This design was run with modified .lib files in place of the original ASAP7 PDK's. Gate delays, capacitances and power were changed (see the excerpt below), so these are not the results of the original ASAP7. The PDK's .lef, .gds and wire RC files are unchanged.

**config.mk**
```make
export PLATFORM = asap7
export DESIGN_NAME = vending_machine_core
export DESIGN_NICKNAME = d
export VERILOG_FILES = /design/src/rtl/vending_pkg.sv /design/src/rtl/vending_coin_decode.sv /design/src/rtl/vending_machine_core.sv
export SDC_FILE = /design/constraint.sdc
export NUM_CORES = 1
export LEC_CHECK = 0
export ABC_AREA = 1
export ABC_CLOCK_PERIOD_IN_PS = 190
export BUFFER_PORTS_ARGS = -buffer_cell BUFx2_ASAP7_75t_R
export CORE_AREA = 1 1 5.1 5.3
export CORNER = TC
export CTS_BUF_LIST = BUFx2_ASAP7_75t_R BUFx4_ASAP7_75t_R BUFx8_ASAP7_75t_R
export DETAILED_ROUTE_END_ITERATION = 12
export DIE_AREA = 0 0 6.1 6.3
export HOLD_SLACK_MARGIN = 15.0
export PLACE_DENSITY = 0.62
export SLEW_MARGIN = 30
export SYNTH_ARGS = -nofsm -noshare
export SYNTH_HDL_FRONTEND = slang
export SYNTH_SLANG_ARGS = --single-unit
export TC_NLDM_LIB_FILES = /design/modified/asap7sc7p5t_AO_RVT_TT_nldm_211120.lib /design/modified/asap7sc7p5t_INVBUF_RVT_TT_nldm_220122.lib /design/modified/asap7sc7p5t_OA_RVT_TT_nldm_211120.lib /design/modified/asap7sc7p5t_SIMPLE_RVT_TT_nldm_211120.lib /design/modified/asap7sc7p5t_SEQ_RVT_TT_nldm_220123.lib
```
**constraint.sdc**
```tcl
# times in ps, capacitances in fF
create_clock -name i_clk -period 190 [get_ports i_clk]
set_clock_uncertainty 10 [all_clocks]
set_input_delay 0 -clock i_clk [delete_from_list [all_inputs] [get_ports i_clk]]
set_output_delay 0 -clock i_clk [all_outputs]
set_load 0.5 [all_outputs]
```
**src/rtl/vending_pkg.sv**
```systemverilog
// Shared types and constants for the vending controller. All money is counted in nickels.
package vending_pkg;

    typedef enum logic [1:0] {
        IDLE = 2'd0,
        C5   = 2'd1,
        C10  = 2'd2,
        C15  = 2'd3
    } state_t;

    localparam int          CHANGE_W      = 3;
    localparam logic [3:0]  PRICE_NICKELS = 4'd4;
    localparam logic [2:0]  NICKEL_V      = 3'd1;
    localparam logic [2:0]  DIME_V        = 3'd2;
    localparam logic [2:0]  QUARTER_V     = 3'd5;

    // Change owed once the running sum reaches the price; sum never exceeds 8, so it fits.
    function automatic logic [CHANGE_W-1:0] change_of(input logic [3:0] sum);
        logic [3:0] diff;
        diff = sum - PRICE_NICKELS;
        return diff[CHANGE_W-1:0];
    endfunction

endpackage

```
**src/rtl/vending_coin_decode.sv**
```systemverilog
// Priority encoder for the coin-acceptor strobes: quarter beats dime beats nickel.
module vending_coin_decode
    import vending_pkg::*;
(
    input  logic       i_nickle,
    input  logic       i_dime,
    input  logic       i_quarter,
    output logic       o_coin_valid,
    output logic [2:0] o_coin_value
);

    always_comb begin
        o_coin_valid = i_nickle | i_dime | i_quarter;
        o_coin_value = 3'd0;
        if (i_quarter) begin
            o_coin_value = QUARTER_V;
        end else if (i_dime) begin
            o_coin_value = DIME_V;
        end else if (i_nickle) begin
            o_coin_value = NICKEL_V;
        end
    end

endmodule

```
**src/rtl/vending_machine_core.sv**
```systemverilog
// 20-cent soda controller: accumulates credit in nickels and pulses o_soda with change
// in the cycle after the coin that completes the price.
module vending_machine_core
    import vending_pkg::*;
(
    input  logic                i_clk,
    input  logic                i_rstn,
    input  logic                i_nickle,
    input  logic                i_dime,
    input  logic                i_quarter,
    output logic                o_soda,
    output logic [CHANGE_W-1:0] o_change
);

    logic                w_coin_valid;
    logic [2:0]          w_coin_value;
    logic [3:0]          w_credit;
    logic [3:0]          w_sum;
    logic                w_legal;
    state_t              r_state;
    state_t              w_state_nxt;
    logic                r_soda;
    logic                w_soda_nxt;
    logic [CHANGE_W-1:0] r_change;
    logic [CHANGE_W-1:0] w_change_nxt;

    vending_coin_decode u_decode (
        .i_nickle     (i_nickle),
        .i_dime       (i_dime),
        .i_quarter    (i_quarter),
        .o_coin_valid (w_coin_valid),
        .o_coin_value (w_coin_value)
    );

    always_comb begin
        w_state_nxt  = r_state;
        w_soda_nxt   = 1'b0;
        w_change_nxt = '0;
        w_credit     = 4'd0;
        w_legal      = 1'b1;
        case (r_state)
            IDLE:    w_credit = 4'd0;
            C5:      w_credit = 4'd1;
            C10:     w_credit = 4'd2;
            C15:     w_credit = 4'd3;
            default: w_legal  = 1'b0;
        endcase
        w_sum = w_credit + {1'b0, w_coin_value};

        if (!w_legal) begin
            w_state_nxt = IDLE;
        end else if (w_coin_valid) begin
            if (w_sum >= PRICE_NICKELS) begin
                w_soda_nxt   = 1'b1;
                w_change_nxt = change_of(w_sum);
                w_state_nxt  = IDLE;
            end else begin
                // Below the price the sum is at most 3, so it maps directly onto a credit state.
                w_state_nxt = state_t'(w_sum[1:0]);
            end
        end
    end

    always_ff @(posedge i_clk or negedge i_rstn) begin
        if (!i_rstn) begin
            r_state  <= IDLE;
            r_soda   <= 1'b0;
            r_change <= '0;
        end else begin
            r_state  <= w_state_nxt;
            r_soda   <= w_soda_nxt;
            r_change <= w_change_nxt;
        end
    end

    assign o_soda   = r_soda;
    assign o_change = r_change;

endmodule

```
**asap7_excerpts/config.mk**
```make
# Excerpt of asap7/config.mk
# A value set with ?= is a default, which the design's own settings replace.
export DONT_USE_CELLS          = *x1p*_ASAP7* *xp*_ASAP7*
export DONT_USE_CELLS          += SDF* ICG*
export MIN_ROUTING_LAYER       ?= M2
export MIN_CLK_ROUTING_LAYER   ?= M4
export MAX_ROUTING_LAYER       ?= M7
```
**asap7_excerpts/tech.lef**
```lef
# Excerpt of asap7/lef/asap7_tech_1x_201209.lef
LAYER M2
  TYPE ROUTING ;
  DIRECTION HORIZONTAL ;
  WIDTH 0.018 ;
  PITCH 0.045 0.036 ;
END M2
LAYER M3
  TYPE ROUTING ;
  DIRECTION VERTICAL ;
  PITCH 0.036 ;
  WIDTH 0.018 ;
END M3
LAYER M4
  TYPE ROUTING ;
  DIRECTION HORIZONTAL ;
  PITCH 0.048 ;
  WIDTH 0.024 ;
END M4
LAYER M5
  TYPE ROUTING ;
  DIRECTION VERTICAL ;
  PITCH 0.048 ;
  WIDTH 0.024 ;
END M5
LAYER M6
  TYPE ROUTING ;
  DIRECTION HORIZONTAL ;
  PITCH 0.064 ;
  WIDTH 0.032 ;
END M6
LAYER M7
  TYPE ROUTING ;
  DIRECTION VERTICAL ;
  PITCH 0.064 ;
  WIDTH 0.032 ;
  TYPE ROUTING ;
  DIRECTION VERTICAL ;
END M7
# Excerpt of asap7/lef/asap7sc7p5t_28_R_1x_220121a.lef
SITE asap7sc7p5t
  CLASS CORE ;
  SIZE 0.054 BY 0.270 ;
END asap7sc7p5t
```
**asap7_excerpts/setRC.tcl**
```tcl
# Excerpt of asap7/setRC.tcl
# Resistance in kohm and capacitance in fF, per um of wire. Final timing uses extracted values instead.
set_layer_rc -layer M2 -resistance 4.62311E-02 -capacitance 1.84542E-01
set_layer_rc -layer M3 -resistance 3.63251E-02 -capacitance 1.53955E-01
set_layer_rc -layer M4 -resistance 2.03083E-02 -capacitance 1.89434E-01
set_layer_rc -layer M5 -resistance 1.93005E-02 -capacitance 1.71593E-01
set_layer_rc -layer M6 -resistance 1.18619E-02 -capacitance 1.76146E-01
set_layer_rc -layer M7 -resistance 1.25311E-02 -capacitance 1.47030E-01
set_wire_rc -signal -resistance 3.23151E-02 -capacitance 1.73323E-01
set_wire_rc -clock -resistance 5.13971E-02 -capacitance 1.44549E-01
```
**asap7_excerpts/modified/cells.lib**
```liberty
/* Modified .lib (not the original ASAP7 values) */
/* Excerpt of the modified library that the flow read. It holds, for a selection of cell families,
   the type with the most instances after synthesis of run 1. Some cells of the worst setup path
   after synthesis of run 1 are included. Some of that path's arcs have their delay table, with only
   the index points near the path's slews and loads. Of an arc's conditions, only those that set its
   delay on the path are kept. The other tables are samples, cut to their first index points. Units
   and nominal conditions, the same in each file, are given once. Everything else is left out. */
/* /design/modified/asap7sc7p5t_AO_RVT_TT_nldm_211120.lib (modified) */
library (asap7sc7p5t_AO_RVT_TT_nldm_211120) {
  delay_model : table_lookup;
  capacitive_load_unit (1,ff);
  leakage_power_unit : "1pW";
  time_unit : "1ps";
  voltage_unit : "1V";
  nom_voltage : 0.7;
  lu_table_template (delay_template_7x7_x1) {
    variable_1 : input_net_transition;
    variable_2 : total_output_net_capacitance;
  }
  power_lut_template (power_template_7x7_x1) {
    variable_1 : input_transition_time;
    variable_2 : total_output_net_capacitance;
  }
  cell (AOI21x1_ASAP7_75t_R) {
    area : 0.11664;
    leakage_power () {
      value : 101.567;
    }
    pin (Y) {
      direction : output;
      function : "(!A1 * !B) + (!A2 * !B)";
      timing () {
        related_pin : "A2";
        timing_sense : negative_unate;
        timing_type : combinational;
        cell_rise (delay_template_7x7_x1) {
          index_1 ("5, 10, 20, 40");
          index_2 ("0.36, 0.72");
          values ( \
            "7.22934, 8.40779", \
            "8.3681, 9.53225", \
            "10.2247, 11.5754", \
            "12.8529, 14.4946" \
          );
        }
      }
      internal_power () {
        related_pin : "B";
        when : "(!A1 * !A2)";
        rise_power (power_template_7x7_x1) {
          index_1 ("5, 10, 20");
          index_2 ("0.36, 0.72");
          values ( \
            "0.205462, 0.208659", \
            "0.200809, 0.204785", \
            "0.200597, 0.200547" \
          );
        }
      }
    }
    pin (A1) {
      direction : input;
      capacitance : 1.1459;
      rise_capacitance : 1.13179;
      fall_capacitance : 1.1459;
    }
    pin (A2) {
      direction : input;
      capacitance : 0.992188;
      rise_capacitance : 0.992188;
      fall_capacitance : 0.991339;
    }
    pin (B) {
      direction : input;
      capacitance : 1.1684;
      rise_capacitance : 1.1684;
      fall_capacitance : 1.16637;
    }
  }
}
/* /design/modified/asap7sc7p5t_INVBUF_RVT_TT_nldm_220122.lib (modified) */
library (asap7sc7p5t_INVBUF_RVT_TT_nldm_211120) {
  lu_table_template (delay_template_7x7_x1) {
    variable_1 : input_net_transition;
    variable_2 : total_output_net_capacitance;
  }
  cell (BUFx6f_ASAP7_75t_R) {
    area : 0.1458;
    leakage_power () {
      value : 184.172;
    }
    pin (Y) {
      direction : output;
      function : "A";
      timing () {
        related_pin : "A";
        timing_sense : positive_unate;
        timing_type : combinational;
        cell_rise (delay_template_7x7_x1) {
          index_1 ("5, 10, 20");
          index_2 ("2.88, 5.76, 11.52");
          values ( \
            "11.4573, 13.3461, 16.6631", \
            "12.8075, 14.6924, 18.0141", \
            "15.3859, 17.2631, 20.571" \
          );
        }
      }
    }
    pin (A) {
      direction : input;
      capacitance : 1.27504;
      rise_capacitance : 1.27379;
      fall_capacitance : 1.27504;
    }
  }
  cell (INVx1_ASAP7_75t_R) {
    area : 0.04374;
    leakage_power () {
      value : 21.9983;
    }
    pin (Y) {
      direction : output;
      function : "!A";
      timing () {
        related_pin : "A";
        timing_sense : negative_unate;
        timing_type : combinational;
        cell_rise (delay_template_7x7_x1) {
          index_1 ("20, 40, 80");
          index_2 ("1.44, 2.88, 5.76");
          values ( \
            "9.7719, 13.5453, 20.7728", \
            "13.2471, 18.0711, 25.5756", \
            "17.9989, 24.794, 34.7645" \
          );
        }
      }
    }
    pin (A) {
      direction : input;
      capacitance : 0.880298;
      rise_capacitance : 0.880298;
      fall_capacitance : 0.879899;
    }
  }
}
/* /design/modified/asap7sc7p5t_OA_RVT_TT_nldm_211120.lib (modified) */
library (asap7sc7p5t_OA_RVT_TT_nldm_211120) {
  lu_table_template (delay_template_7x7_x1) {
    variable_1 : input_net_transition;
    variable_2 : total_output_net_capacitance;
  }
  power_lut_template (power_template_7x7_x1) {
    variable_1 : input_transition_time;
    variable_2 : total_output_net_capacitance;
  }
  cell (OAI21x1_ASAP7_75t_R) {
    area : 0.11664;
    leakage_power () {
      value : 63.0383;
    }
    pin (Y) {
      direction : output;
      function : "(!A1 * !A2) + (!B)";
      timing () {
        related_pin : "B";
        timing_sense : negative_unate;
        timing_type : combinational;
        when : "(!A1 * A2)";
        cell_fall (delay_template_7x7_x1) {
          index_1 ("10, 20, 40, 80");
          index_2 ("0.72, 1.44, 2.88, 5.76");
          values ( \
            "7.55787, 9.14953, 12.3984, 18.8065", \
            "9.56186, 11.5549, 14.9172, 21.2255", \
            "12.3034, 14.9715, 19.2981, 26.4761", \
            "15.9031, 19.512, 25.3964, 34.7918" \
          );
        }
      }
      internal_power () {
        related_pin : "B";
        when : "(!A1 * A2)";
        rise_power (power_template_7x7_x1) {
          index_1 ("5, 10, 20");
          index_2 ("0.72, 1.44, 2.88");
          values ( \
            "0.268613, 0.271498, 0.276133", \
            "0.260788, 0.266014, 0.267913", \
            "0.257388, 0.258915, 0.264939" \
          );
        }
      }
    }
    pin (A1) {
      direction : input;
      capacitance : 1.56848;
      rise_capacitance : 1.56848;
      fall_capacitance : 1.54684;
    }
    pin (A2) {
      direction : input;
      capacitance : 1.34302;
      rise_capacitance : 1.34302;
      fall_capacitance : 1.34292;
    }
    pin (B) {
      direction : input;
      capacitance : 1.76347;
      rise_capacitance : 1.76046;
      fall_capacitance : 1.76347;
    }
  }
}
/* /design/modified/asap7sc7p5t_SIMPLE_RVT_TT_nldm_211120.lib (modified) */
library (asap7sc7p5t_SIMPLE_RVT_TT_nldm_211120) {
  lu_table_template (delay_template_7x7_x1) {
    variable_1 : input_net_transition;
    variable_2 : total_output_net_capacitance;
  }
  cell (AND2x2_ASAP7_75t_R) {
    area : 0.08748;
    leakage_power () {
      value : 125.82;
    }
    pin (Y) {
      direction : output;
      function : "(A * B)";
      timing () {
        related_pin : "A";
        timing_sense : positive_unate;
        timing_type : combinational;
        cell_rise (delay_template_7x7_x1) {
          index_1 ("5, 10, 20");
          index_2 ("1.44, 2.88, 5.76");
          values ( \
            "13.7351, 16.2679, 20.6683", \
            "14.5913, 17.1164, 21.5337", \
            "16.2231, 18.7438, 23.1499" \
          );
        }
      }
    }
    pin (A) {
      direction : input;
      capacitance : 0.604158;
      rise_capacitance : 0.604158;
      fall_capacitance : 0.587629;
    }
    pin (B) {
      direction : input;
      capacitance : 0.657902;
      rise_capacitance : 0.657531;
      fall_capacitance : 0.657902;
    }
  }
  cell (NAND2x1_ASAP7_75t_R) {
    area : 0.08748;
    leakage_power () {
      value : 69.339;
    }
    pin (Y) {
      direction : output;
      function : "(!A) + (!B)";
      timing () {
        related_pin : "B";
        timing_sense : negative_unate;
        timing_type : combinational;
        cell_rise (delay_template_7x7_x1) {
          index_1 ("10, 20, 40");
          index_2 ("0.72, 1.44");
          values ( \
            "6.70692, 8.69128", \
            "8.78354, 11.0747", \
            "11.7321, 14.8581" \
          );
        }
        cell_fall (delay_template_7x7_x1) {
          index_1 ("5, 10, 20");
          index_2 ("0.72, 1.44, 2.88, 5.76");
          values ( \
            "4.30472, 5.71545, 8.46199, 13.9033", \
            "5.37486, 6.78117, 9.51357, 14.9816", \
            "6.74243, 8.65181, 11.7122, 17.1505" \
          );
        }
      }
    }
    pin (A) {
      direction : input;
      capacitance : 1.14861;
      rise_capacitance : 1.14861;
      fall_capacitance : 1.10661;
    }
    pin (B) {
      direction : input;
      capacitance : 1.14878;
      rise_capacitance : 1.14706;
      fall_capacitance : 1.14878;
    }
  }
  cell (TIEHIx1_ASAP7_75t_R) {
    area : 0.04374;
    leakage_power () {
      value : 0.613783;
    }
    pin (H) {
      direction : output;
      function : "1";
    }
  }
  cell (XOR2x1_ASAP7_75t_R) {
    area : 0.17496;
    leakage_power () {
      value : 120.677;
    }
    pin (Y) {
      direction : output;
      function : "(A * !B) + (!A * B)";
      timing () {
        related_pin : "A";
        timing_sense : positive_unate;
        timing_type : combinational;
        when : "!B";
        cell_rise (delay_template_7x7_x1) {
          index_1 ("5, 10");
          index_2 ("0.72, 1.44, 2.88");
          values ( \
            "14.9549, 17.6978, 22.8062", \
            "16.4425, 19.1316, 24.2566" \
          );
        }
      }
    }
    pin (A) {
      direction : input;
      capacitance : 1.70128;
      rise_capacitance : 1.70128;
      fall_capacitance : 1.68311;
    }
    pin (B) {
      direction : input;
      capacitance : 1.70529;
      rise_capacitance : 1.70529;
      fall_capacitance : 1.6585;
    }
  }
}
/* /design/modified/asap7sc7p5t_SEQ_RVT_TT_nldm_220123.lib (modified) */
library (asap7sc7p5t_SEQ_RVT_TT_nldm_220123) {
  lu_table_template (delay_template_7x7) {
    variable_1 : input_net_transition;
    variable_2 : total_output_net_capacitance;
  }
  power_lut_template (passive_power_template_7x1) {
    variable_1 : input_transition_time;
  }
  cell (DFFASRHQNx1_ASAP7_75t_R) {
    area : 0.37908;
    leakage_power () {
      value : 164.476;
    }
    pin (QN) {
      direction : output;
      function : "IQN";
      timing () {
        related_pin : "CLK";
        timing_sense : non_unate;
        timing_type : rising_edge;
        cell_fall (delay_template_7x7) {
          index_1 ("5, 10");
          index_2 ("0.72, 1.44, 2.88, 5.76");
          values ( \
            "55.9784, 62.2023, 71.9212, 86.2905", \
            "57.8097, 64.048, 73.7716, 88.1407" \
          );
        }
      }
    }
    pin (CLK) {
      direction : input;
      capacitance : 0.486044;
      rise_capacitance : 0.486044;
      fall_capacitance : 0.484151;
      internal_power () {
        when : "(!D * !RESETN * !SETN * !QN)";
        rise_power (passive_power_template_7x1) {
          index_1 ("5, 10, 20");
          values ( \
            "0.168219, 0.166388, 0.163314" \
          );
        }
      }
    }
    pin (D) {
      direction : input;
      capacitance : 0.589763;
      rise_capacitance : 0.589763;
      fall_capacitance : 0.586693;
    }
    pin (RESETN) {
      direction : input;
      capacitance : 0.776779;
      rise_capacitance : 0.776779;
      fall_capacitance : 0.77419;
    }
    pin (SETN) {
      direction : input;
      capacitance : 1.13342;
      rise_capacitance : 1.1311;
      fall_capacitance : 1.13342;
    }
    ff (IQN,IQNN) {
      clear : "!SETN";
      clocked_on : "CLK";
      next_state : "!D";
      preset : "!RESETN";
    }
  }
}
```
(results with the modified .lib)
# After elaboration in Yosys (flattened, before gate mapping)
# Cells that the tools add are included.
# op_classes
addsub,2
reduce_logical,1
eq_ne,3
n_mux,9
n_lt_le_gt_ge,1
n_bitwise,2
# op_table
cell,count
4-bit case mux with 4 select lines,1
3-bit two-way mux,4
4-bit by 3-bit adder with 4-bit output,1
"2-bit == test, second input constant",2
"4-bit by 3-bit >= comparator with 1-bit output, second input constant",1
1-bit two-way mux,3
"3-bit subtractor, second input constant",1
"2-bit by 1-bit == test with 1-bit output, second input constant",1
2-bit zero test,1
2-bit two-way mux,1
1-bit OR,2
# word_totals
regBits,6
out_inout_bits,4
in_bits,5
word_cells,21

# Depth between registers and ports, before layout
# Gate-level depths: netlist of run 1.
# depth
depth_word,7
mapped_depth,6
ltp_nobuf,5

# Cells and area by module
# From an unflattened synthesis of run 1, not the netlist that was laid out.
# hier_totals
cells_unflattened,37
area_unflattened_um2,5.249
# by_module_without_submodules
module,n_inst,seq_area_each_um2,cells_per_inst,area_each_um2
vending_machine_core,1,2.274,30,4.432
vending_coin_decode,1,0.000,7,0.816

# Least setup slack after synthesis of run 1
# Ideal clock, no wire load.
# synth_timing
kind,register to register
startpoint,register r_state[0]
endpoint,register r_state[1]
required_ps,157.9
path_buffers,0
stages_incl_launch_ff,6
arrival_ps,130.9
setup_ps,22.1
path_slack_ps,27.0
path_cell_list,DFFASRHQNx1 INVx1 OAI21x1 NAND2x1 NAND2x1 AOI21x1
# synth_between
elab_chain_cells,5
elab_cells_between_ends,8
classes_between,add/sub (1); order compare (1); eq/ne (3); mux (2); reduce/logical (1)
# synth_rtl
element,line,source
"start, declared",vending_machine_core.sv:20,state_t r_state;
"start signal, assigned",vending_machine_core.sv:70,r_state <= w_state_nxt;
2-bit == test (tied with other cells),vending_machine_core.sv:41,case (r_state)
4-bit case mux with 4 select lines (*),vending_machine_core.sv:41,
4-bit by 3-bit adder with 4-bit output (*),vending_machine_core.sv:48,"w_sum = w_credit + {1'b0, w_coin_value};"
4-bit by 3-bit >= comparator with 1-bit output,vending_machine_core.sv:53,if (w_sum >= PRICE_NICKELS) begin
2-bit two-way mux (*),vending_machine_core.sv:53,
# Every way passes the cells marked *; elsewhere a longest branch is shown, timed or not. The select of a mux whose other input is x is not followed.
# A chain may end at the register's enable or synchronous reset.

# Final worst setup path of run 1
# layout_timing
startpoint,register r_state[0]
endpoint,register r_change[1] (netlist: o_change[1])
# layout_between
elab_chain_cells,6
elab_cells_between_ends,10
classes_between,add/sub (2); order compare (1); eq/ne (3); mux (3); reduce/logical (1)
# layout_rtl
element,line,source
2-bit == test (tied with other cells),vending_machine_core.sv:41,
4-bit case mux with 4 select lines (*),vending_machine_core.sv:41,
4-bit by 3-bit adder with 4-bit output (*),vending_machine_core.sv:48,
4-bit by 3-bit >= comparator with 1-bit output / 3-bit subtractor (equally long branches),"vending_machine_core.sv:53, vending_pkg.sv:20",
3-bit two-way mux (*),vending_machine_core.sv:53,
3-bit two-way mux (*),vending_machine_core.sv:52,end else if (w_coin_valid) begin
named net w_change_nxt[1],vending_machine_core.sv:25,logic [CHANGE_W-1:0] w_change_nxt;
"end signal, assigned",vending_machine_core.sv:72,r_change <= w_change_nxt;
"end, declared",vending_machine_core.sv:24,logic [CHANGE_W-1:0] r_change;
# The timed path passes the listed nets; every way through them passes the cells marked *. The select of a mux whose other input is x is not followed.

# Cells and area after synthesis of run 1, for the excerpt's cell types
# synth_cells_by_type
cell_type,count,area_um2
INVx1,7,0.306
DFFASRHQNx1,6,2.274
AOI21x1,5,0.583
OAI21x1,4,0.467
NAND2x1,4,0.350
AND2x2,2,0.175
XOR2x1,1,0.175
BUFx6f,1,0.146
TIEHIx1,1,0.044
types not in the excerpt (3),5,0.423
total,36,4.943

# Slew, load and delay along the worst setup path after synthesis of run 1
# Ideal clock, no wire load.
# synth_launch
kind,register to register
launch_clk_at_ps,0.0
# synth_path_arcs
cell_type,arc,edges,input_transition_ps,load_fF,arc_delay_ps,t_out_ps
DFFASRHQNx1,CLK->QN,rise->fall,0.0,2.54,67.8,67.8
INVx1,A->Y,fall->rise,38.2,3.65,19.7,87.4
OAI21x1,B->Y,rise->fall,25.2,2.65,15.5,102.9
NAND2x1,B->Y,fall->rise,19.0,1.15,9.9,112.8
NAND2x1,B->Y,rise->fall,11.6,1.98,8.1,120.9
AOI21x1,A2->Y,fall->rise,14.3,0.59,10.0,130.9
# synth_path_end
arrival_ps,130.9
required_ps,157.9
path_slack_ps,27.0

(results with the modified .lib)
==> results of run 1 <==
[registers in the layout, indices dropped and copies added (netlist names)]
register	count
o_change	3
o_soda	1
r_state	2
[stage by stage]
stage / utilization / hold slack (ps)
floorplan: - / -32.6
global placement: 0.395 / -18.8
detailed placement: 0.395 / -18.6
CTS: 0.484 / 16.4
global route: 0.484 / 19.2
finish: 0.484 / 16.6
[area by class of cell]
class / count / share of cell area
clock buffer: 3 / 0.0276
inverter: 10 / 0.0607
sequential: 6 / 0.287
tie: 6 / 0.0331
multi-input combinational: 18 / 0.252
timing repair buffer: 25 / 0.230
tap: 30 / 0.110
[final timing paths]
path                       slack [ps]          end  depth (start not counted)       start
max                                 8  o_change[1]                          6  r_state[0]
min                                17   r_state[1]                          6    i_nickle
max reg2reg                         8  o_change[1]                          6  r_state[0]
min reg2reg                        69  o_change[0]                          2  r_state[0]
max in group asynchronous         130       o_soda                          7      i_rstn
min in group asynchronous          22   r_state[1]                          7      i_rstn
[cells by family (layout without fill, tap and decap cells)]
logic type | after synthesis | in the layout | synth area share
simple gates | 8 | 8 | 0.156
other cells | 1 | 6 | 0.00885
flops | 6 | 6 | 0.460
xor+xnor | 1 | 1 | 0.0354
compound gates | 9 | 9 | 0.212
buf+inv | 11 | 38 | 0.127
[report_power, final]
| group | internal (mW) | switching [mW] | total (mW) | leakage (nW) |
|---|---|---|---|---|
| Sequential | 0.0210 | 0.00358 | 0.0246 | 0.552 |
| Combinational | 0.0136 | 0.0186 | 0.0322 | 1.96 |
| Clock | 0.0162 | 0.0124 | 0.0286 | 0.0921 |
[cells in the mapped netlist]
library cell	n
BUFx6f	1
INVx1	7
AND3x1	1
INVx2	3
AOI21x1	5
TIEHIx1	1
NAND2x1	4
AND2x2	2
OAI21x1	4
XOR2x1	1
NAND3x1	1
DFFASRHQNx1	6
[routing by layer]
metal,track usage,part of all wire,vias up
M1,-,-,163
M3,0.0578,0.53,13
M6,0,0,0
M2,0.0487,0.28,195
M7,0,0,-
M4,0.0115,0.12,3
M5,0.0294,0.041,0
[timing repair]
action	in CTS	in global routing
hold buffers	17	0
setup endpoints to repair	0	0
endpoints found under the hold margin	12	0
[worst max-delay path: cells and delay by family (launching register included)]
| family | cells | cell delay (ps) |
|---|---|---|
| buffers and inverters | 2 | 34 |
| and+or+nand+nor | 2 | 19 |
| DFF | 1 | 73 |
| AOI/OAI and AO/OA | 2 | 27 |
==> out/qor.yml, run 1 <==
drt_iter0_drc: 2
finalHoldViolCount: 0
fmaxAchievable_ghz: 5.50
cap_violations: 0
grt_pass1_wl_um: 139
cts_buffers: 3
cts.clk_slew.worst_paths_ps: 9
cp.required_ps: 189
mappedNetlistArea_um2: 4.94
nNetsFinal: 75
grt_pass1_vias: 396
post-cts-setup-buffer-count: 0
clockBufferDepth: 2
slowest_stage: "DFFASRHQNx1"
cts.repair.resized: 0
ys_types: 12
synth_top_cells_by_area: "DFFASRHQNx1, AOI21x1, OAI21x1"
peakVddDrop_uv: 2290
drive_gt1_frac: 0.485
power.leakage_nw: 2.60
m4_wirelength_um: 9
row_count: 15
post-place-ws_ps: 18.9
gp_congestion: 0.457
hold_class: "primary input to flop"
clock-root-buffer: "BUFx2"
clock_latency_ps: 27
dr_wl_m3_um: 39
ys_seq_elements: 6
drc: 0
nFillCells: 102
setup_tns_ps: 0
pwr_density_cell_mw_per_mm2: 10800
max-slew-margin-rel: 0.804
stdcell_area_um2: 7.93
synth_top_cell_area_share: 0.460
vias: 374
outcome: "complete, no violations"
regArea_um2: 2.27
place_inst: 78
crit_chain: "INVx1 > OAI21x1 > NAND2x1 > NAND2x1 > AOI21x1 > BUFx2"
cp_max_fo: 3
critical_path_class: "flop to flop"
crit_path_frequent_cell: "NAND2x1"
drt_wl_total_um: 74
worstPathArrival_ps: 180
ant_nets: 0
final.period_utilization: 0.956
wl_per_cell_um: 0.755
chipWidth_um: 6.10
period_minus_slack_ps: 182
setup_slack_ps: 8.28
worst_slew_pin_slew_ps: 62.8
syn_area_per_cell_um2: 0.137
critPathMaxStageDelay_ps: 73
grtUsageTotal: 0.0299
final_common_cell: "BUFx2"
synthToLayoutAreaGrowth_pct: 60.5
htreeDepth: 1
finalSetupViolCount: 0
coreArea_um2: 16.4
initial_utilization: 0.301
io_pins: 9
maxSlewViolCount: 0
firstDrtPassIters: 2
power_uw: 85.4
placed_area_um2: 6.47
io_buffers: 8
drt-m2-wl_um: 21
dieArea_um2: 38.4
crit_path_end_kind: "flop"
final_cell_mix: "BUFx2, INVx1, DFFASRHQNx1, TIEHIx1, AOI21x1"
n_antenna_cell: 0
rsz0062_at_grt: "false"
yosysTopAreaCell: "DFFASRHQNx1"
netlist_instances: 36
grt_remaining_overflow: 0
via_per_inst: 3.82
stdcell_count: 98
hpwl_um: 56.1
cts_sinks: 6
cp-start-kind: "flop"
synth_seq_area_share: 0.460
grt_max_degree: 7
cts_tree: "built"
multiInputGateArea_um2: 2.00
yosysWarningCount: 1
die_y_um: 6.30
Note: power is estimated with default switching activity, not from simulation.
==> run 2, diff against run 1 <==
--- a/config.mk
+++ b/config.mk
@@ -9,9 +9,9 @@
 export ABC_CLOCK_PERIOD_IN_PS = 190
 export BUFFER_PORTS_ARGS = -buffer_cell BUFx2_ASAP7_75t_R
-export CORE_AREA = 1 1 5.1 5.3
+export CORE_AREA = 0.5 0.5 4.6 4.8
 export CORNER = TC
 export CTS_BUF_LIST = BUFx2_ASAP7_75t_R BUFx4_ASAP7_75t_R BUFx8_ASAP7_75t_R
 export DETAILED_ROUTE_END_ITERATION = 12
-export DIE_AREA = 0 0 6.1 6.3
+export DIE_AREA = 0 0 5.1 5.3
 export HOLD_SLACK_MARGIN = 15.0
 export PLACE_DENSITY = 0.62
--- a/constraint.sdc
+++ b/constraint.sdc
@@ -4,3 +4,3 @@
 set_input_delay 0 -clock i_clk [delete_from_list [all_inputs] [get_ports i_clk]]
 set_output_delay 0 -clock i_clk [all_outputs]
-set_load 0.5 [all_outputs]
+set_load 10 [all_outputs]
(results with the modified .lib)
==> run 2 against run 1 <==
- clock power is 8.0% higher
- total power is 22% higher
- critical path depth stayed put
- maximum frequency is 3.0% lower
- sequential power hardly changed
- sequential share of layout area is 1.3 points lower
- routed wire length is 35% higher
- utilization is 2.2 points higher
- largest cell class unchanged
- largest power group unchanged
==> out/qor.yml, run 2 (synthesized netlist as in run 1, its figures left out) <==
power.leakage_nw: 2.88  # +11%
whs_ps: 20.6  # +3.96 ps
cts.clk_slew.worst_paths_ps: 11  # +2 ps
nFillCells: 94  # -7.8%
pwr_density_cell_mw_per_mm2: 12500  # +16%
gp_congestion: 0.472  # +3.3%
setup_slack_ps: 2.57  # -5.71 ps
finalHoldViolCount: 0  # unchanged
dr.max_layer_used: "M5"
wl_per_cell_um: 0.990  # +31%
critical_path_class: "flop to flop"
htreeDepth: 1  # unchanged
utilization: 0.506  # +0.0222
hpwl_um: 60.1  # +7.1%
firstDrtPassIters: 2  # unchanged
cp_max_fo: 3  # unchanged
multiInputGateArea_um2: 2.06  # +2.9%
row_count: 15  # unchanged
final_cell_mix: "BUFx2, INVx1, DFFASRHQNx1, TIEHIx1, AOI21x1"
n_antenna_cell: 0  # unchanged
post-place-ws_ps: 18.8  # -0.140 ps
worstPathArrival_ps: 187  # +7 ps
setup_tns_ps: 0  # unchanged
regArea_um2: 2.27  # unchanged
grt_pass1_wl_um: 169  # +22%
reg2reg_from: "r_state[0]"
chipWidth_um: 5.10  # -16%
placed_area_um2: 6.47  # unchanged
crit_path_end_kind: "flop"
ant_nets: 0  # unchanged
fmaxAchievable_ghz: 5.34  # -3.0%
drive_gt1_frac: 0.521  # +0.0358
cp.required_ps: 190  # about the same
vias: 404  # +8.0%
hold_class: "primary input to asynchronous set/reset pin"
drt_wl_total_um: 100  # +35%
r2r_end: "o_change[1]"
drc: 0  # unchanged
io_buffers: 8  # unchanged
grtUsageTotal: 0.0579  # +0.0280
final.period_utilization: 0.986  # +0.0300
drt-m2-wl_um: 30  # +43%
via_per_inst: 4.00  # +4.8%
r2r_slack_ps: 3  # -6 ps
coreArea_um2: 16.4  # unchanged
grt_remaining_overflow: 0  # unchanged
drt_iter0_drc: 2  # unchanged
clockBufferDepth: 2  # unchanged
clock-root-buffer: "BUFx2"
peakVddDrop_uv: 2990  # +31%
worst_slew_pin_slew_ps: 59.1  # -3.63 ps
largest_reg_flops: 3  # unchanged
nNetsFinal: 78  # +4.0%
die_y_um: 5.30  # -16%
cts_buffers: 3  # unchanged
stdcell_area_um2: 8.30  # +4.6%
cap_violations: 0  # unchanged
dr_wl_m3_um: 57  # +46%
clock_latency_ps: 28  # about the same
cp-start-kind: "flop"
m4_wirelength_um: 9  # unchanged
cts_tree: "built"
cts_sinks: 6  # unchanged
maxSlewViolCount: 0  # unchanged
finalSetupViolCount: 0  # unchanged
grt_max_degree: 7  # unchanged
rr_worst_depth: 6  # unchanged
period_minus_slack_ps: 187  # +5.71 ps
dieArea_um2: 27.0  # -30%
final_common_cell: "BUFx2"
io_pins: 9  # unchanged
max-slew-margin-rel: 0.815  # +0.0113
initial_utilization: 0.301  # unchanged
grt_pass1_vias: 413  # +4.3%
outcome: "complete, no violations"
synthToLayoutAreaGrowth_pct: 67.8
-- run 2: metal layers --
metal / vias up / track usage
M5: 0 / 0.0250
M1: 170 / -
M3: 19 / 0.118
M7: - / 0
M4: 1 / 0.0354
M2: 214 / 0.106
M6: 0 / 0
-- run 2: per-stage QoR --
| stage | std cells | power [mW] |
|---|---|---|
| after global routing | 101 | 0.109 |
| after detailed placement | 78 | 0.0612 |
| final | 101 | 0.104 |
| after CTS | 100 | 0.0997 |
| after global placement | 78 | 0.0610 |
| after floorplan | 41 | 0.0541 |
-- run 2: repair_timing --
item	4_1_cts	5_1_grt
gates resized for setup	0	1
hold endpoints to repair	12	0
setup buffers	0	2
endpoints found under the setup margin	0	1
hold buffers	19	0
-- run 2: cell type report --
cell class	count	share of cell area
repair buffers	28	0.257
inverters	10	0.0580
clock buffers	3	0.0264
multi-input cells	18	0.248
tie cells	6	0.0316
flip-flops and latches	6	0.274
well taps	30	0.105
-- run 2: how the worst max path moves through the flow --
stage                     from     endpoint  cells after the start
CTS                 r_state[1]   r_state[1]                      6
detailed placement  r_state[0]   r_state[1]                      5
global placement    r_state[0]   r_state[1]                      5
global route        r_state[0]  o_change[1]                      6
finish              r_state[0]  o_change[1]                      6
floorplan           r_state[0]   r_state[1]                      5
-- run 2: critical path: stages (launching register included) --
cell	delay, ps
DFFASRHQNx1	72
INVx1	23
OAI21x1	18
NAND2x1	11
NAND2x1	9
AOI21x1	11
BUFx2	14
-- run 2: power breakdown --
part	internal (mW)	switching (mW)	leakage, nW	total, mW
clock network	0.0163	0.0146	0.0921	0.0309
registers	0.0210	0.00350	0.552	0.0245
logic	0.0171	0.0314	2.23	0.0485
total	0.0544	0.0494	2.88	0.104
